<file path="src/rtl/cpu_io_bridge.sv">
// Purpose: device-side endpoint of the CPU IN/OUT port pair. It holds one
//   input FIFO (host to CPU) and one output FIFO (CPU to host).
// Latency: a word written at edge N appears at the FIFO head from N+1. There
//   is no same-cycle fall-through.
// Backpressure: host_in_ready is low while the input FIFO is full. A CPU OUT
//   into a full output FIFO with no drain in the same cycle is dropped and
//   flagged.
// Ports:
//   clk, rst                        clock and synchronous active-high reset
//   host_in_*                       host push side of the input FIFO (valid/ready)
//   cpu_in, cpu_in_valid, cpu_in_rd CPU IN port; cpu_in_rd is a one-cycle pulse
//   cpu_out_data, cpu_out_we        CPU OUT port; cpu_out_we is a one-cycle pulse
//   host_out_*                      host drain side of the output FIFO (valid/ready)
//   clr_err, err_underflow/overflow sticky error flags and their clear
//   in_count, out_count             FIFO occupancy
module cpu_io_bridge #(
  parameter int DATA_WIDTH = 16,
  parameter int DEPTH      = 4,
  parameter int CNT_WIDTH  = $clog2(DEPTH) + 1
) (
  input  logic                  clk,
  input  logic                  rst,
  input  logic [DATA_WIDTH-1:0] host_in_data,
  input  logic                  host_in_valid,
  output logic                  host_in_ready,
  output logic [DATA_WIDTH-1:0] cpu_in,
  output logic                  cpu_in_valid,
  input  logic                  cpu_in_rd,
  input  logic [DATA_WIDTH-1:0] cpu_out_data,
  input  logic                  cpu_out_we,
  output logic [DATA_WIDTH-1:0] host_out_data,
  output logic                  host_out_valid,
  input  logic                  host_out_ready,
  input  logic                  clr_err,
  output logic                  err_underflow,
  output logic                  err_overflow,
  output logic [CNT_WIDTH-1:0]  in_count,
  output logic [CNT_WIDTH-1:0]  out_count
);

  localparam int PTR_W = $clog2(DEPTH);
  localparam logic [CNT_WIDTH-1:0] FULL_CNT = CNT_WIDTH'(DEPTH);
  localparam logic [CNT_WIDTH-1:0] CNT_ONE  = CNT_WIDTH'(1);
  localparam logic [PTR_W-1:0]     PTR_ONE  = PTR_W'(1);

  logic [DATA_WIDTH-1:0] in_mem_q  [0:DEPTH-1];
  logic [DATA_WIDTH-1:0] out_mem_q [0:DEPTH-1];
  logic [PTR_W-1:0]      in_wp_q, in_rp_q, out_wp_q, out_rp_q;
  logic [CNT_WIDTH-1:0]  in_cnt_q, in_cnt_d, out_cnt_q, out_cnt_d;
  logic [DATA_WIDTH-1:0] hold_q;
  logic                  err_unf_q, err_unf_d, err_ovf_q, err_ovf_d;

  logic in_full, in_empty, in_push, in_pop, unf_set;
  logic out_full, out_empty, out_push, out_drain, ovf_set;

  always_comb begin
    in_full   = (in_cnt_q == FULL_CNT);
    in_empty  = (in_cnt_q == '0);
    in_push   = host_in_valid && !in_full;
    in_pop    = cpu_in_rd && !in_empty;
    unf_set   = cpu_in_rd && in_empty;

    out_full  = (out_cnt_q == FULL_CNT);
    out_empty = (out_cnt_q == '0);
    out_drain = !out_empty && host_out_ready;
    // A full FIFO still takes a word when the head leaves in the same cycle.
    out_push  = cpu_out_we && (!out_full || out_drain);
    ovf_set   = cpu_out_we && !out_push;

    in_cnt_d = in_cnt_q;
    case ({in_push, in_pop})
      2'b10:   in_cnt_d = in_cnt_q + CNT_ONE;
      2'b01:   in_cnt_d = in_cnt_q - CNT_ONE;
      default: in_cnt_d = in_cnt_q;
    endcase

    out_cnt_d = out_cnt_q;
    case ({out_push, out_drain})
      2'b10:   out_cnt_d = out_cnt_q + CNT_ONE;
      2'b01:   out_cnt_d = out_cnt_q - CNT_ONE;
      default: out_cnt_d = out_cnt_q;
    endcase

    // A new error event wins over a clear in the same cycle.
    err_unf_d = unf_set || (err_unf_q && !clr_err);
    err_ovf_d = ovf_set || (err_ovf_q && !clr_err);
  end

  // Storage is not reset; emptiness is tracked by the counts alone.
  always_ff @(posedge clk) begin
    if (!rst && in_push)  in_mem_q[in_wp_q]   <= host_in_data;
    if (!rst && out_push) out_mem_q[out_wp_q] <= cpu_out_data;
  end

  always_ff @(posedge clk) begin
    if (rst) begin
      in_wp_q   <= '0;
      in_rp_q   <= '0;
      in_cnt_q  <= '0;
      out_wp_q  <= '0;
      out_rp_q  <= '0;
      out_cnt_q <= '0;
      hold_q    <= '0;
      err_unf_q <= 1'b0;
      err_ovf_q <= 1'b0;
    end else begin
      if (in_push)   in_wp_q  <= in_wp_q + PTR_ONE;
      if (in_pop) begin
        in_rp_q <= in_rp_q + PTR_ONE;
        hold_q  <= in_mem_q[in_rp_q];
      end
      if (out_push)  out_wp_q <= out_wp_q + PTR_ONE;
      if (out_drain) out_rp_q <= out_rp_q + PTR_ONE;
      in_cnt_q  <= in_cnt_d;
      out_cnt_q <= out_cnt_d;
      err_unf_q <= err_unf_d;
      err_ovf_q <= err_ovf_d;
    end
  end

  // All status outputs come from registered counts, never from same-cycle
  // valid/ready inputs.
  assign host_in_ready  = !in_full;
  assign cpu_in_valid   = !in_empty;
  assign cpu_in         = in_empty ? hold_q : in_mem_q[in_rp_q];
  assign host_out_valid = !out_empty;
  assign host_out_data  = out_empty ? '0 : out_mem_q[out_rp_q];
  assign err_underflow  = err_unf_q;
  assign err_overflow   = err_ovf_q;
  assign in_count       = in_cnt_q;
  assign out_count      = out_cnt_q;

endmodule

</file>
<file path="config.mk">
export PLATFORM = ihp-sg13g2
export DESIGN_NAME = cpu_io_bridge
export DESIGN_NICKNAME = d
export VERILOG_FILES = /design/src/rtl/cpu_io_bridge.sv
export SDC_FILE = /design/constraint.sdc
export NUM_CORES = 1
export LEC_CHECK = 0
export BUFFER_PORTS_ARGS = -buffer_cell sg13g2_buf_2
export CORE_MARGIN = 22
export CORE_UTILIZATION = 54
export CTS_CLUSTER_DIAMETER = 80
export CTS_CLUSTER_SIZE = 8
export DETAILED_ROUTE_END_ITERATION = 8
export PLACE_DENSITY = 0.74
export SKIP_LAST_GASP = 1
export SYNTH_ARGS = -nofsm -noshare
export SYNTH_HDL_FRONTEND = slang
export SYNTH_SLANG_ARGS = --single-unit
</file>
<file path="constraint.sdc">
create_clock -name clk -period 1.5 [get_ports clk]
set_clock_uncertainty 0.2 [all_clocks]
set_input_delay 0.15 -clock clk [delete_from_list [all_inputs] [get_ports clk]]
set_output_delay 0.15 -clock clk [all_outputs]
set_load 0.05 [all_outputs]
</file>
* After elaboration in Yosys (flattened, before gate mapping)
Memory sizes are Yosys's and may differ from the RTL's. A register that Yosys moved wholly into a read port is not among the register bits. Index checks and enable logic that the tools add are counted.
Storage, ports and cells: output and inout bits 43, bits in registers 32, bits in writable memories 128, input port bits 39, memories kept 2, logic and storage cells 61
Memory list:
- in_mem_q | words 4, width 16, rd ports 1, clocked after Yosys merged registers in 1, wr ports 1, RTL line 46 | logic [DATA_WIDTH-1:0] in_mem_q [0:DEPTH-1];
- out_mem_q | words 4, width 16, rd ports 1, clocked after Yosys merged registers in 1, wr ports 1, RTL line 47 | logic [DATA_WIDTH-1:0] out_mem_q [0:DEPTH-1];
Cells by class: reductions and logical operators 24, multiplexer cells 12, equal/unequal tests 6, $add $sub $neg 8
Operator list (count):
- 16-bit two-way mux | 2
- 3-bit one-hot mux with 2 select lines | 2
- 1-bit logical AND | 10
- 2-bit by 1-bit adder with 2-bit output (second input constant) | 4
- 2-bit two-way mux | 4
- 1-bit zero test | 7
- 3-bit by 1-bit adder with 3-bit output (second input constant) | 2
- 3-bit == test (second input constant) | 2
- 3-bit zero test | 2
- 3-bit by 1-bit subtractor with 3-bit output (second input constant) | 2
- 2-bit by 1-bit == test with 1-bit output (second input constant) | 2
- 2-bit == test (second input constant) | 2
- 1-bit two-way mux | 4
- 2-bit nonzero test | 2
- 1-bit logical OR | 3

* Logic depth before layout (Yosys ltp)
Gate-level depths: netlist (run 1).
word-level depth 8, mapped depth 8, gate-level depth less buffers 5

* Worst setup path after synthesis (run 1)
OpenSTA, ideal clock, no wires.
path type register -> output, start point register out_cnt_q[2] (netlist: out_count[2]), end point output port host_out_data[10], path buffers 3, path slack -110 ps, cell stages (with the launch flop) 6, data arrival time 1260 ps, required time 1150 ps, cells stage by stage dfrbpq_1 buf_2 or3_1 buf_1 buf_1 and2_1
On the way: cells in the longest elaborated chain, start to end 2
Ends and longest elaborated chain:
- from (decl) | RTL line 49 | logic [CNT_WIDTH-1:0] in_cnt_q, in_cnt_d, out_cnt_q, out_cnt_d;
- from (signal assigned) | RTL line 115 | out_cnt_q <= out_cnt_d;
- 3-bit zero test | RTL line 64 | out_empty = (out_cnt_q == '0);
- 16-bit two-way mux | RTL line 127 | assign host_out_data = out_empty ? '0 : out_mem_q[out_rp_q];
- to (decl) | RTL line 31 | output logic [DATA_WIDTH-1:0] host_out_data,
No other way between the ends.

==> metrics.md, run 1 <==
| Metric | Value |
|---|---|
| Worst Setup Start Kind | `flip-flop` |
| Site row count | `42` |
| Clk sink count | `164` |
| Die area | `42,300 um2` |
| DRC errors left | `0` |
| Port-buffer cells | `81` |
| Final ANT Viol Nets | `0` |
| Post-Route Utilization | `0.732` |
| Most frequent cells in the layout | `164 x tiehi, 156 x dfrbpq_1, 144 x mux2_1` |
| Setup Viol. Count Final | `32` |
| H-tree levels | `5` |
| CTS Buf Count | `49` |
| Reg power frac | `0.537` |
| Synth Cell Area | `14,100 um2` |
| Hold path depth | `1` |
| Crit-path max FO | `5` |
| Combinational group share of total power | `0.140` |
| Router iterations before antenna repair | `4` |
| Register area share after synthesis | `0.570` |
| CTS clock-pin slew for the worst setup and hold paths | `0.03 ns` |
| R2R depth | `8` |
| Clk Latency, worst-skew pair | `0.37 ns` |
| Detailed Route WL | `24,400 um` |
| Initial antenna violation count | `0` |
| WL/cell | `26.9 um` |
| Hold Vio Cnt, Final | `0` |
| Max-fanout violation count | `1` |
| Clock power frac | `0.324` |
| Register area | `8050 um2` |
| GRT Util Overall | `0.0782` |
| Layout area overhead | `32.9%` |
| Routability cong. | `0.513` |
| Placed Cells | `781` |
| Placed Area | `15,800 um2` |
| Fillers | `1,012` |
| Reg2reg setup slack | `0.08 ns` |
| Crit end category | `primary output` |
| Fmax achieved | `630 MHz` |
| Die X | `206 um` |
| Non-Filler Instances | `906` |
| Core footprint | `25,600 um2` |
| Area of the multi-input gates | `5250 um2` |
| CTS Buffer Depth | `3` |
| Internal | `11.7 mW` |
| Pin count of the biggest net entering global routing | `17` |
| Gr ovfl total | `0` |
| DP Wirelength | `17,400 um` |
| Fin. max-slew vios | `0` |
| Global-route wire length before repair | `37,800 um` |
| ANT cells | `0` |
| Initial drt markers | `225` |
| Yosys cell types | `34` |
| CP Class | `reg -> out` |
| Rel. slew slack | `0.871` |
| Tap Count | `0` |
| Die height | `206 um` |
| Number of global-route vias before repair | `5,367` |
| Hold WC Path Type | `reg -> reg` |
| Actual slew at the worst max-slew pin | `0.322 ns` |
| Vias | `4,836` |
| Most common cell after layout, fill and taps aside | `tiehi` |
| Worst Hold End | `in_mem_q[2][8]` |
| Number of max-cap violations | `0` |
| Share of cells above drive strength 1 | `0.210` |
| Reg2reg start | `out_count[2]` |
| Post-layout minimum cycle time | `1.59 ns` |
| Req. time, crit path | `1.15 ns` |
| Failing checks | `max-fanout violations, negative setup slack` |
| Yosys Warn Count | `1` |
| Boundary pin count | `82` |
| RSZ-0062 raised after global routing | `yes` |
| Pre-CTS setup slack | `0.00410 ns` |
| Peak supply drop | `24.9 mV` |
| Status | `complete, but fails checks` |
| Switching part of the total | `0.183` |
| Total power | `14.3 mW` |
| Net Switching | `2.62 mW` |
| Initial Utilization | `0.551` |
| Post-Syn Instances | `527` |
| Total power divided by cell area | `762 nW/um2` |
| LEAKAGE | `603 nW` |
| Hold path startpoint | `in_mem_q[2][8]` |
| Clock root cell | `buf_8` |
| Final Worst Setup Slack | `-0.0875 ns` |
| Prevailing post-synth register cell | `dfrbpq_1` |
| FF+latch count, synth | `164` |
| Vias per inst | `5.34` |
| Fin area | `18,700 um2` |
| NumNets Final | `942` |
| TritonCTS clock tree | `built` |
| Reg2reg end | `out_mem_q[3][0]` |
| Crit path DAT | `1.24 ns` |
| Avg Inst Size Synth | `26.8 um2` |
| Tcrit/Tclk final | `1.06` |
routing by layer:
| layer | vias up | routed length (um) | global-route usage | share of wire |
|---|---|---|---|---|
| Metal4 | 0 | 271 | 0 | 0.011 |
| Metal3 | 57 | 9520 | 0.113 | 0.39 |
| Metal2 | 2123 | 14600 | 0.211 | 0.60 |
| Metal1 | 2656 | - | - | - |
| Metal5 | - | 0 | 0 | 0 |
worst max-delay path, cell delays in order, from the launching register on:
cell and delay (ns):
dfrbpq_2 0.24, buf_8 0.12, mux4_1 0.24, mux2_1 0.15
buf_4 0.12
final cells by class:
| type | count | area share |
|---|---|---|
| clock inverters | 4 | 0.00116 |
| inverters | 6 | 0.00203 |
| tie cells | 164 | 0.0635 |
| flip-flops and latches | 164 | 0.430 |
| repair buffers | 205 | 0.143 |
| clock buffers | 50 | 0.0807 |
| multi-input cells | 313 | 0.280 |
how the worst max path moves through the flow:
stage	slack, ns	cells past startpoint	to	startpoint
2_1_floorplan	0.005	5	host_out_data[10]	out_count[2]
3_3_place_gp	0.03	6	out_mem_q[1][9]	host_out_ready
3_5_place_dp	0.004	6	out_mem_q[1][4]	host_out_ready
4_1_cts	-0.13	4	cpu_in[9]	flip-flop
5_1_grt	-0.16	4	cpu_in[6]	flip-flop
6_report	-0.09	4	cpu_in[2]	flip-flop
per-stage QoR:
stage	TNS (ns)	hold WS, ns
2_1_floorplan	0	0.0791
3_3_place_gp	0	0.108
3_5_place_dp	0	0.110
4_1_cts	-2.50	0.118
5_1_grt	-4.03	0.126
6_report	-1.65	0.114
flip-flops by register name (all words and copies together) (netlist names), 3 cells and up, named ones only:
| name | count |
|---|---|
| in_mem_q | 64 |
| out_count | 3 |
| out_mem_q | 64 |
| hold_q | 16 |
| in_count | 3 |
synth_stat cells, types with 6 or more instances:
cell type  number  area share
buf_8          15       0.025
mux2_1        145        0.19
buf_2           7      0.0045
nor2_1         19      0.0098
nand2_1         7      0.0036
mux4_1         32       0.086
nand2b_1        6      0.0039
buf_1           9      0.0046
a21o_1         17       0.015
buf_4           8      0.0082
and2_1         34       0.022
a21oi_1         6      0.0039
dfrbpq_1      164        0.57
o21ai_1         7      0.0045
kinds of logic after synthesis:
family | Yosys count | share of synthesized area
flip-flops | 164 | 0.570
other | 1 | 0.000515
XOR/XNOR | 8 | 0.00824
buffers and inverters | 49 | 0.0580
AO/OA/AOI/OAI | 35 | 0.0280
AND/OR/NAND/NOR | 93 | 0.0622
multiplexers | 177 | 0.273
power groups by stage:
stage	Clock [mW]	Combinational, mW	Sequential [mW]
after floorplan	0	1.40	7.56
after global placement	0	1.66	7.67
after detailed placement	0	1.70	7.71
after CTS	4.65	1.95	7.67
after global routing	4.86	2.14	7.74
final	4.62	2.00	7.66
repair_timing:
item,in CTS,in global routing
pin swaps,6,6
hold buffers,39,0
setup endpoints to repair,45,63
setup buffers,17,15
gates resized for setup,71,11
endpoints found under the hold margin,148,0
No activity file was read; power rests on OpenSTA's default activity.
==> inputs of run 2 (changes only) <==
--- a/config.mk
+++ b/config.mk
@@ -11,8 +11,7 @@
 export CTS_CLUSTER_DIAMETER = 80
 export CTS_CLUSTER_SIZE = 8
 export DETAILED_ROUTE_END_ITERATION = 8
-export PLACE_DENSITY = 0.74
-export SKIP_LAST_GASP = 1
+export PLACE_DENSITY = 0.76
 export SYNTH_ARGS = -nofsm -noshare
 export SYNTH_HDL_FRONTEND = slang
 export SYNTH_SLANG_ARGS = --single-unit
==> metrics.md, run 2 (synthesis results as in run 1) <==
| Metric | Value |
|---|---|
| Most common cell after layout, fill and taps aside | `tiehi` |
| Placed Area | `15,800 um2` |
| Total power | `14.4 mW` |
| GRT Util Overall | `0.0790` |
| Failing checks | `max-fanout violations, negative setup slack` |
| WL/cell | `28.9 um` |
| Hold path depth | `1` |
| CTS Buffer Depth | `3` |
| Reg2reg setup slack | `0.03 ns` |
| R2R depth | `7` |
| Max-fanout violation count | `1` |
| Initial Utilization | `0.551` |
| Vias per inst | `5.67` |
| CP max stage delay | `0.27 ns` |
| Fin. max-slew vios | `0` |
| Die area | `42,300 um2` |
| Rel. slew slack | `0.883` |
| Final Worst Setup Slack | `-0.114 ns` |
| Routability cong. | `0.510` |
| Global-route wire length before repair | `38,200 um` |
| Largest regs | `in_mem_q: 64 flops, out_mem_q: 64 flops, hold_q: 16 flops` |
| Initial drt markers | `274` |
| Peak supply drop | `13.3 mV` |
| Share of cells above drive strength 1 | `0.213` |
| Layout area overhead | `33.6%` |
| Number of max-cap violations | `0` |
| Clk sink count | `164` |
| Metal2 Wirelength | `15,600 um` |
| CTS clock-pin slew for the worst setup and hold paths | `0.02 ns` |
| Worst Path Buf+Inv | `2` |
| Crit end category | `primary output` |
| Core footprint | `25,600 um2` |
| DP Wirelength | `18,000 um` |
| Setup TNS | `-1.62 ns` |
| NumNets Final | `939` |
| CP Class | `reg -> out` |
| Initial antenna violation count | `0` |
| Vias | `5,114` |
| Hold path startpoint | `out_mem_q[2][2]` |
| Reg2reg start | `out_count[2]` |
| ANT cells | `0` |
| Router iterations before antenna repair | `4` |
| Detailed Route WL | `26,100 um` |
| Crit-path leading delay family | `multiplexers` |
| Tap Count | `0` |
| DRC errors left | `0` |
| Status | `complete, but fails checks` |
| TritonCTS clock tree | `built` |
| Non-Filler Instances | `902` |
| Metal4 WL | `667 um` |
| Die X | `206 um` |
| Site row count | `42` |
| Highest routed metal layer | `Metal4` |
| Fin area | `18,800 um2` |
| RSZ-0062 raised after global routing | `yes` |
| Actual slew at the worst max-slew pin | `0.293 ns` |
| Clk Latency, worst-skew pair | `0.37 ns` |
| Crit path max-delay cell type | `mux4_1` |
| Worst Setup Start Kind | `flip-flop` |
| Worst Hold End | `out_mem_q[2][2]` |
| CTS Buf Count | `49` |
| Final ANT Viol Nets | `0` |
| Pin count of the biggest net entering global routing | `17` |
| Placed Cells | `784` |
| Gr ovfl total | `0` |
| Die height | `206 um` |
| Total power divided by cell area | `763 nW/um2` |
| Number of global-route vias before repair | `5,425` |
| Metal3 routed WL | `9780 um` |
| Crit path DAT | `1.26 ns` |
| CP cell instances | `buf_16, mux4_1, mux2_2, buf_8` |
| H-tree levels | `5` |
| Tcrit/Tclk final | `1.08` |
| Req. time, crit path | `1.15 ns` |
| LEAKAGE | `618 nW` |
| Reg2reg end | `out_mem_q[3][4]` |
| Boundary pin count | `82` |
| Hold Vio Cnt, Final | `0` |
| Hold WC Path Type | `reg -> reg` |
| Setup Viol. Count Final | `32` |
| Post-layout minimum cycle time | `1.61 ns` |
| Fmax achieved | `620 MHz` |
| Crit-path max FO | `7` |
| Port-buffer cells | `81` |
| Clock root cell | `buf_8` |
| Most frequent cells in the layout | `164 x tiehi, 158 x dfrbpq_1, 143 x mux2_1` |
| Pre-CTS setup slack | `0.0433 ns` |
[run 2: cell count changes in the layout (fill, tap and decap cells not counted), moves of 2 or more]
cell      before  now
buf_16        17   20
dfrbpq_2       8    6
buf_8         62   67
buf_2         60   66
buf_1         48   40
dfrbpq_1     156  158
buf_4         29   19
[run 2: area by class of cell]
class	instances	area (um2)
Clock buffer	49	1500
Clock inverter	4	21.8
Fill cell	930	6770
Inverter	6	38.1
Multi-Input combinational cell	313	5250
Sequential cell	164	8050
Tie cell	164	1190
Timing Repair Buffer	202	2790
[run 2: power by group]
group | internal (mW) | switching [mW] | total (mW)
combinational | 1.24 | 0.835 | 2.08
clock | 3.17 | 1.44 | 4.61
sequential | 7.29 | 0.397 | 7.68
[run 2: layer usage]
metal,GRT usage,vias to the layer above
Metal5,0,-
Metal1,-,2637
Metal3,0.112,108
Metal4,0.00178,0
Metal2,0.214,2369
[run 2: worst max-delay path by stage]
stage / cells after the start / endpoint / startpoint / slack (ns)
2_1_floorplan: 5 / host_out_data[10] / out_count[2] / 0.005
3_3_place_gp: 7 / out_mem_q[2][6] / host_out_ready / 0.09
3_5_place_dp: 7 / out_mem_q[2][4] / host_out_ready / 0.04
4_1_cts: 4 / cpu_in[7] / flip-flop / -0.10
5_1_grt: 4 / host_out_data[8] / flip-flop / -0.17
6_report: 4 / cpu_in[7] / flip-flop / -0.11
[run 2: stage by stage]
| stage | hold WS, ns | util |
|---|---|---|
| after floorplan | 0.0791 | - |
| after global placement | 0.108 | 0.616 |
| after detailed placement | 0.110 | 0.616 |
| after CTS | 0.118 | 0.726 |
| after global routing | 0.124 | 0.736 |
| final | 0.114 | 0.736 |
[run 2: repair_timing]
item	4_1_cts	5_1_grt
gates resized for setup	84	22
hold buffers	39	0
hold endpoints to repair	148	0
endpoints found under the setup margin	34	70
setup buffers	13	13
pin swaps	2	2
==> inputs of run 3 (changes only) <==
--- a/config.mk
+++ b/config.mk
@@ -5,9 +5,11 @@
 export SDC_FILE = /design/constraint.sdc
 export NUM_CORES = 1
 export LEC_CHECK = 0
+export ABC_AREA = 1
 export BUFFER_PORTS_ARGS = -buffer_cell sg13g2_buf_2
 export CORE_MARGIN = 22
 export CORE_UTILIZATION = 54
+export CTS_BUF_LIST = sg13g2_buf_2
 export CTS_CLUSTER_DIAMETER = 80
 export CTS_CLUSTER_SIZE = 8
 export DETAILED_ROUTE_END_ITERATION = 8
==> metrics.md, run 3 <==
| Metric | Value |
|---|---|
| CP cell instances | `buf_2, buf_8, a21oi_2, o21ai_1, nand2_1, buf_1, a21oi_2, buf_8` |
| Core footprint | `26,500 um2` |
| Fmax achieved | `596 MHz` |
| Tap Count | `0` |
| CP Class | `reg -> out` |
| Worst path depth | `8` |
| Final ANT Viol Nets | `0` |
| Pin count of the biggest net entering global routing | `17` |
| Yosys Warn Count | `1` |
| Tcrit/Tclk final | `1.12` |
| CTS clock-pin slew for the worst setup and hold paths | `0.06 ns` |
| Clk sink count | `164` |
| Crit path DAT | `1.33 ns` |
| Total power divided by cell area | `642 nW/um2` |
| Initial antenna violation count | `0` |
| Final Worst Setup Slack | `-0.179 ns` |
| Port-buffer cells | `81` |
| Most common cell in the netlist | `o21ai_1` |
| Share of cells above drive strength 1 | `0.240` |
| Global-route wire length before repair | `45,700 um` |
| Detailed Route WL | `30,000 um` |
| Number of max-cap violations | `0` |
| Site row count | `43` |
| Actual slew at the worst max-slew pin | `0.200 ns` |
| Initial Utilization | `0.545` |
| Top cells by count, synth | `197 x o21ai_1, 167 x nand2_1, 164 x dfrbpq_1` |
| Switching part of the total | `0.257` |
| ANT cells | `0` |
| R2R depth | `16` |
| GRT Util Overall | `0.0911` |
| Vias | `7,279` |
| Worst Path Buf+Inv | `4` |
| Post-Route Utilization | `0.750` |
| CP max stage delay | `0.23 ns` |
| FF+latch count, synth | `164` |
| CTS Buf Count | `49` |
| Synth area leaders | `dfrbpq_1 56%, o21ai_1 12%, nand2_1 8.4%` |
| Net Switching | `3.28 mW` |
| Die X | `208 um` |
| Clk Latency, worst-skew pair | `0.44 ns` |
| Die height | `208 um` |
| Post-Syn Instances | `910` |
| CTS Buffer Depth | `3` |
| H-tree levels | `5` |
| Crit end category | `primary output` |
| RSZ-0062 raised after global routing | `yes` |
| Die area | `43,100 um2` |
| Reg power frac | `0.590` |
| Hold WC Path Type | `reg -> reg` |
| Vias per inst | `5.38` |
| Synth Cell Area | `14,400 um2` |
| Internal | `9.48 mW` |
| Pre-CTS setup slack | `0.0875 ns` |
| Setup crit end | `cpu_in[2]` |
| Reg2reg end | `hold_q[2]` |
| NumNets Final | `1,390` |
| Prevailing post-synth register cell | `dfrbpq_1` |
| Failing checks | `max-fanout violations, negative setup slack` |
| Routability cong. | `0.497` |
| Router iterations before antenna repair | `4` |
| Post-layout minimum cycle time | `1.68 ns` |
| Crit path max-delay cell type | `dfrbpq_2` |
| Setup Viol. Count Final | `33` |
| Biggest area consumer among synthesized cells | `dfrbpq_1` |
| Most frequent cells in the layout | `197 x o21ai_1, 164 x tiehi, 156 x dfrbpq_1` |
| Fin. max-slew vios | `0` |
| Post-synth top area share | `0.556` |
| Peak supply drop | `9.52 mV` |
| Status | `complete, but fails checks` |
| Yosys cell types | `25` |
| DRC errors left | `0` |
| Most common cell after layout, fill and taps aside | `o21ai_1` |
| Rel. slew slack | `0.920` |
| DP Wirelength | `20,000 um` |
| Req. time, crit path | `1.15 ns` |
| Combinational group share of total power | `0.278` |
| Avg Inst Size Synth | `15.9 um2` |
| Clock power frac | `0.132` |
| Gr ovfl total | `0` |
| Reg2reg setup slack | `-0.17 ns` |
| Clock root cell | `buf_2` |
| Largest regs | `in_mem_q: 64 flops, out_mem_q: 64 flops, hold_q: 16 flops` |
| WL/cell | `22.2 um` |
| Worst Setup Start Kind | `flip-flop` |
| TritonCTS clock tree | `built` |
| Initial drt markers | `386` |
| Hold Vio Cnt, Final | `0` |
| Number of global-route vias before repair | `7,262` |
| LEAKAGE | `585 nW` |
| Max-fanout violation count | `1` |
| Register area share after synthesis | `0.556` |
| Boundary pin count | `82` |
| Crit-path max FO | `8` |
| Crit-path leading delay family | `buffers and inverters` |
| Layout area overhead | `37.6%` |
run 3: power groups by stage:
stage / Sequential [mW] / Clock, mW / Combinational [mW]
after floorplan: 7.51 / 0 / 1.72
after global routing: 7.58 / 1.88 / 3.82
after detailed placement: 7.59 / 0 / 2.36
final: 7.53 / 1.68 / 3.55
after global placement: 7.57 / 0 / 2.30
after CTS: 7.51 / 1.68 / 3.30
run 3: cell type report:
type | instances | area, um2
Sequential cell | 164 | 8050
Inverter | 101 | 584
Tie cell | 164 | 1190
Clock buffer | 49 | 445
Fill cell | 1092 | 6640
Timing Repair Buffer | 289 | 4170
Multi-Input combinational cell | 582 | 5420
Clock inverter | 4 | 21.8
run 3: metal layers:
layer	vias to the layer above	global-route usage	wire, um
Metal2	3269	0.241	17000
Metal4	4	0.00250	1240
Metal3	188	0.134	11800
Metal1	3818	-	-
Metal5	-	0	6
run 3: logic make-up after synthesis:
group	after synthesis	share of synthesized area
other	1	0.000502
AOI/OAI and AO/OA	308	0.194
DFF	164	0.556
muxes	1	0.00126
and+or+nand+nor	272	0.149
xor gates and xnor gates	1	0.00100
buffers and inverters	163	0.0986
run 3: how the worst min path moves through the flow:
stage	end	slack, ns	cells after the start	start
after floorplan	out_mem_q[0][1]	0.06	2	out_mem_q[0][1]
after global placement	out_mem_q[0][3]	0.07	2	out_mem_q[0][3]
after detailed placement	out_mem_q[0][0]	0.08	2	out_mem_q[0][0]
after CTS	out_count[0]	0.01	3	rst
after global routing	err_overflow	0.04	5	clr_err
final	out_mem_q[2][15]	0.1	2	out_mem_q[2][15]
run 3: repair_timing:
item                       4_1_cts  5_1_grt
hold endpoints to repair       159        2
pin swaps                       50       37
hold buffers                    40        1
setup endpoints to repair       33       98
gates resized for setup        218       57
setup buffers                   42       29
run 3: stage by stage:
stage | instances | hold WS, ns | instance area, um2 | TNS [ns] | power, mW
2_1_floorplan | 1073 | 0.0645 | 15700 | -0.494 | 9.24
3_3_place_gp | 1197 | 0.0748 | 16500 | 0 | 9.86
3_5_place_dp | 1197 | 0.0788 | 16500 | 0 | 9.96
4_1_cts | 1332 | 0.0141 | 19400 | -3.83 | 12.5
5_1_grt | 1353 | 0.0388 | 19900 | -7.39 | 13.3
6_report | 1353 | 0.0968 | 19900 | -2.98 | 12.8
run 3: tightest hold or removal path, delay by kind of cell (launching register included):
kind,cells,cell delay (ns)
compound gates,1,0.04
flops,1,0.19
simple gates,1,0.04
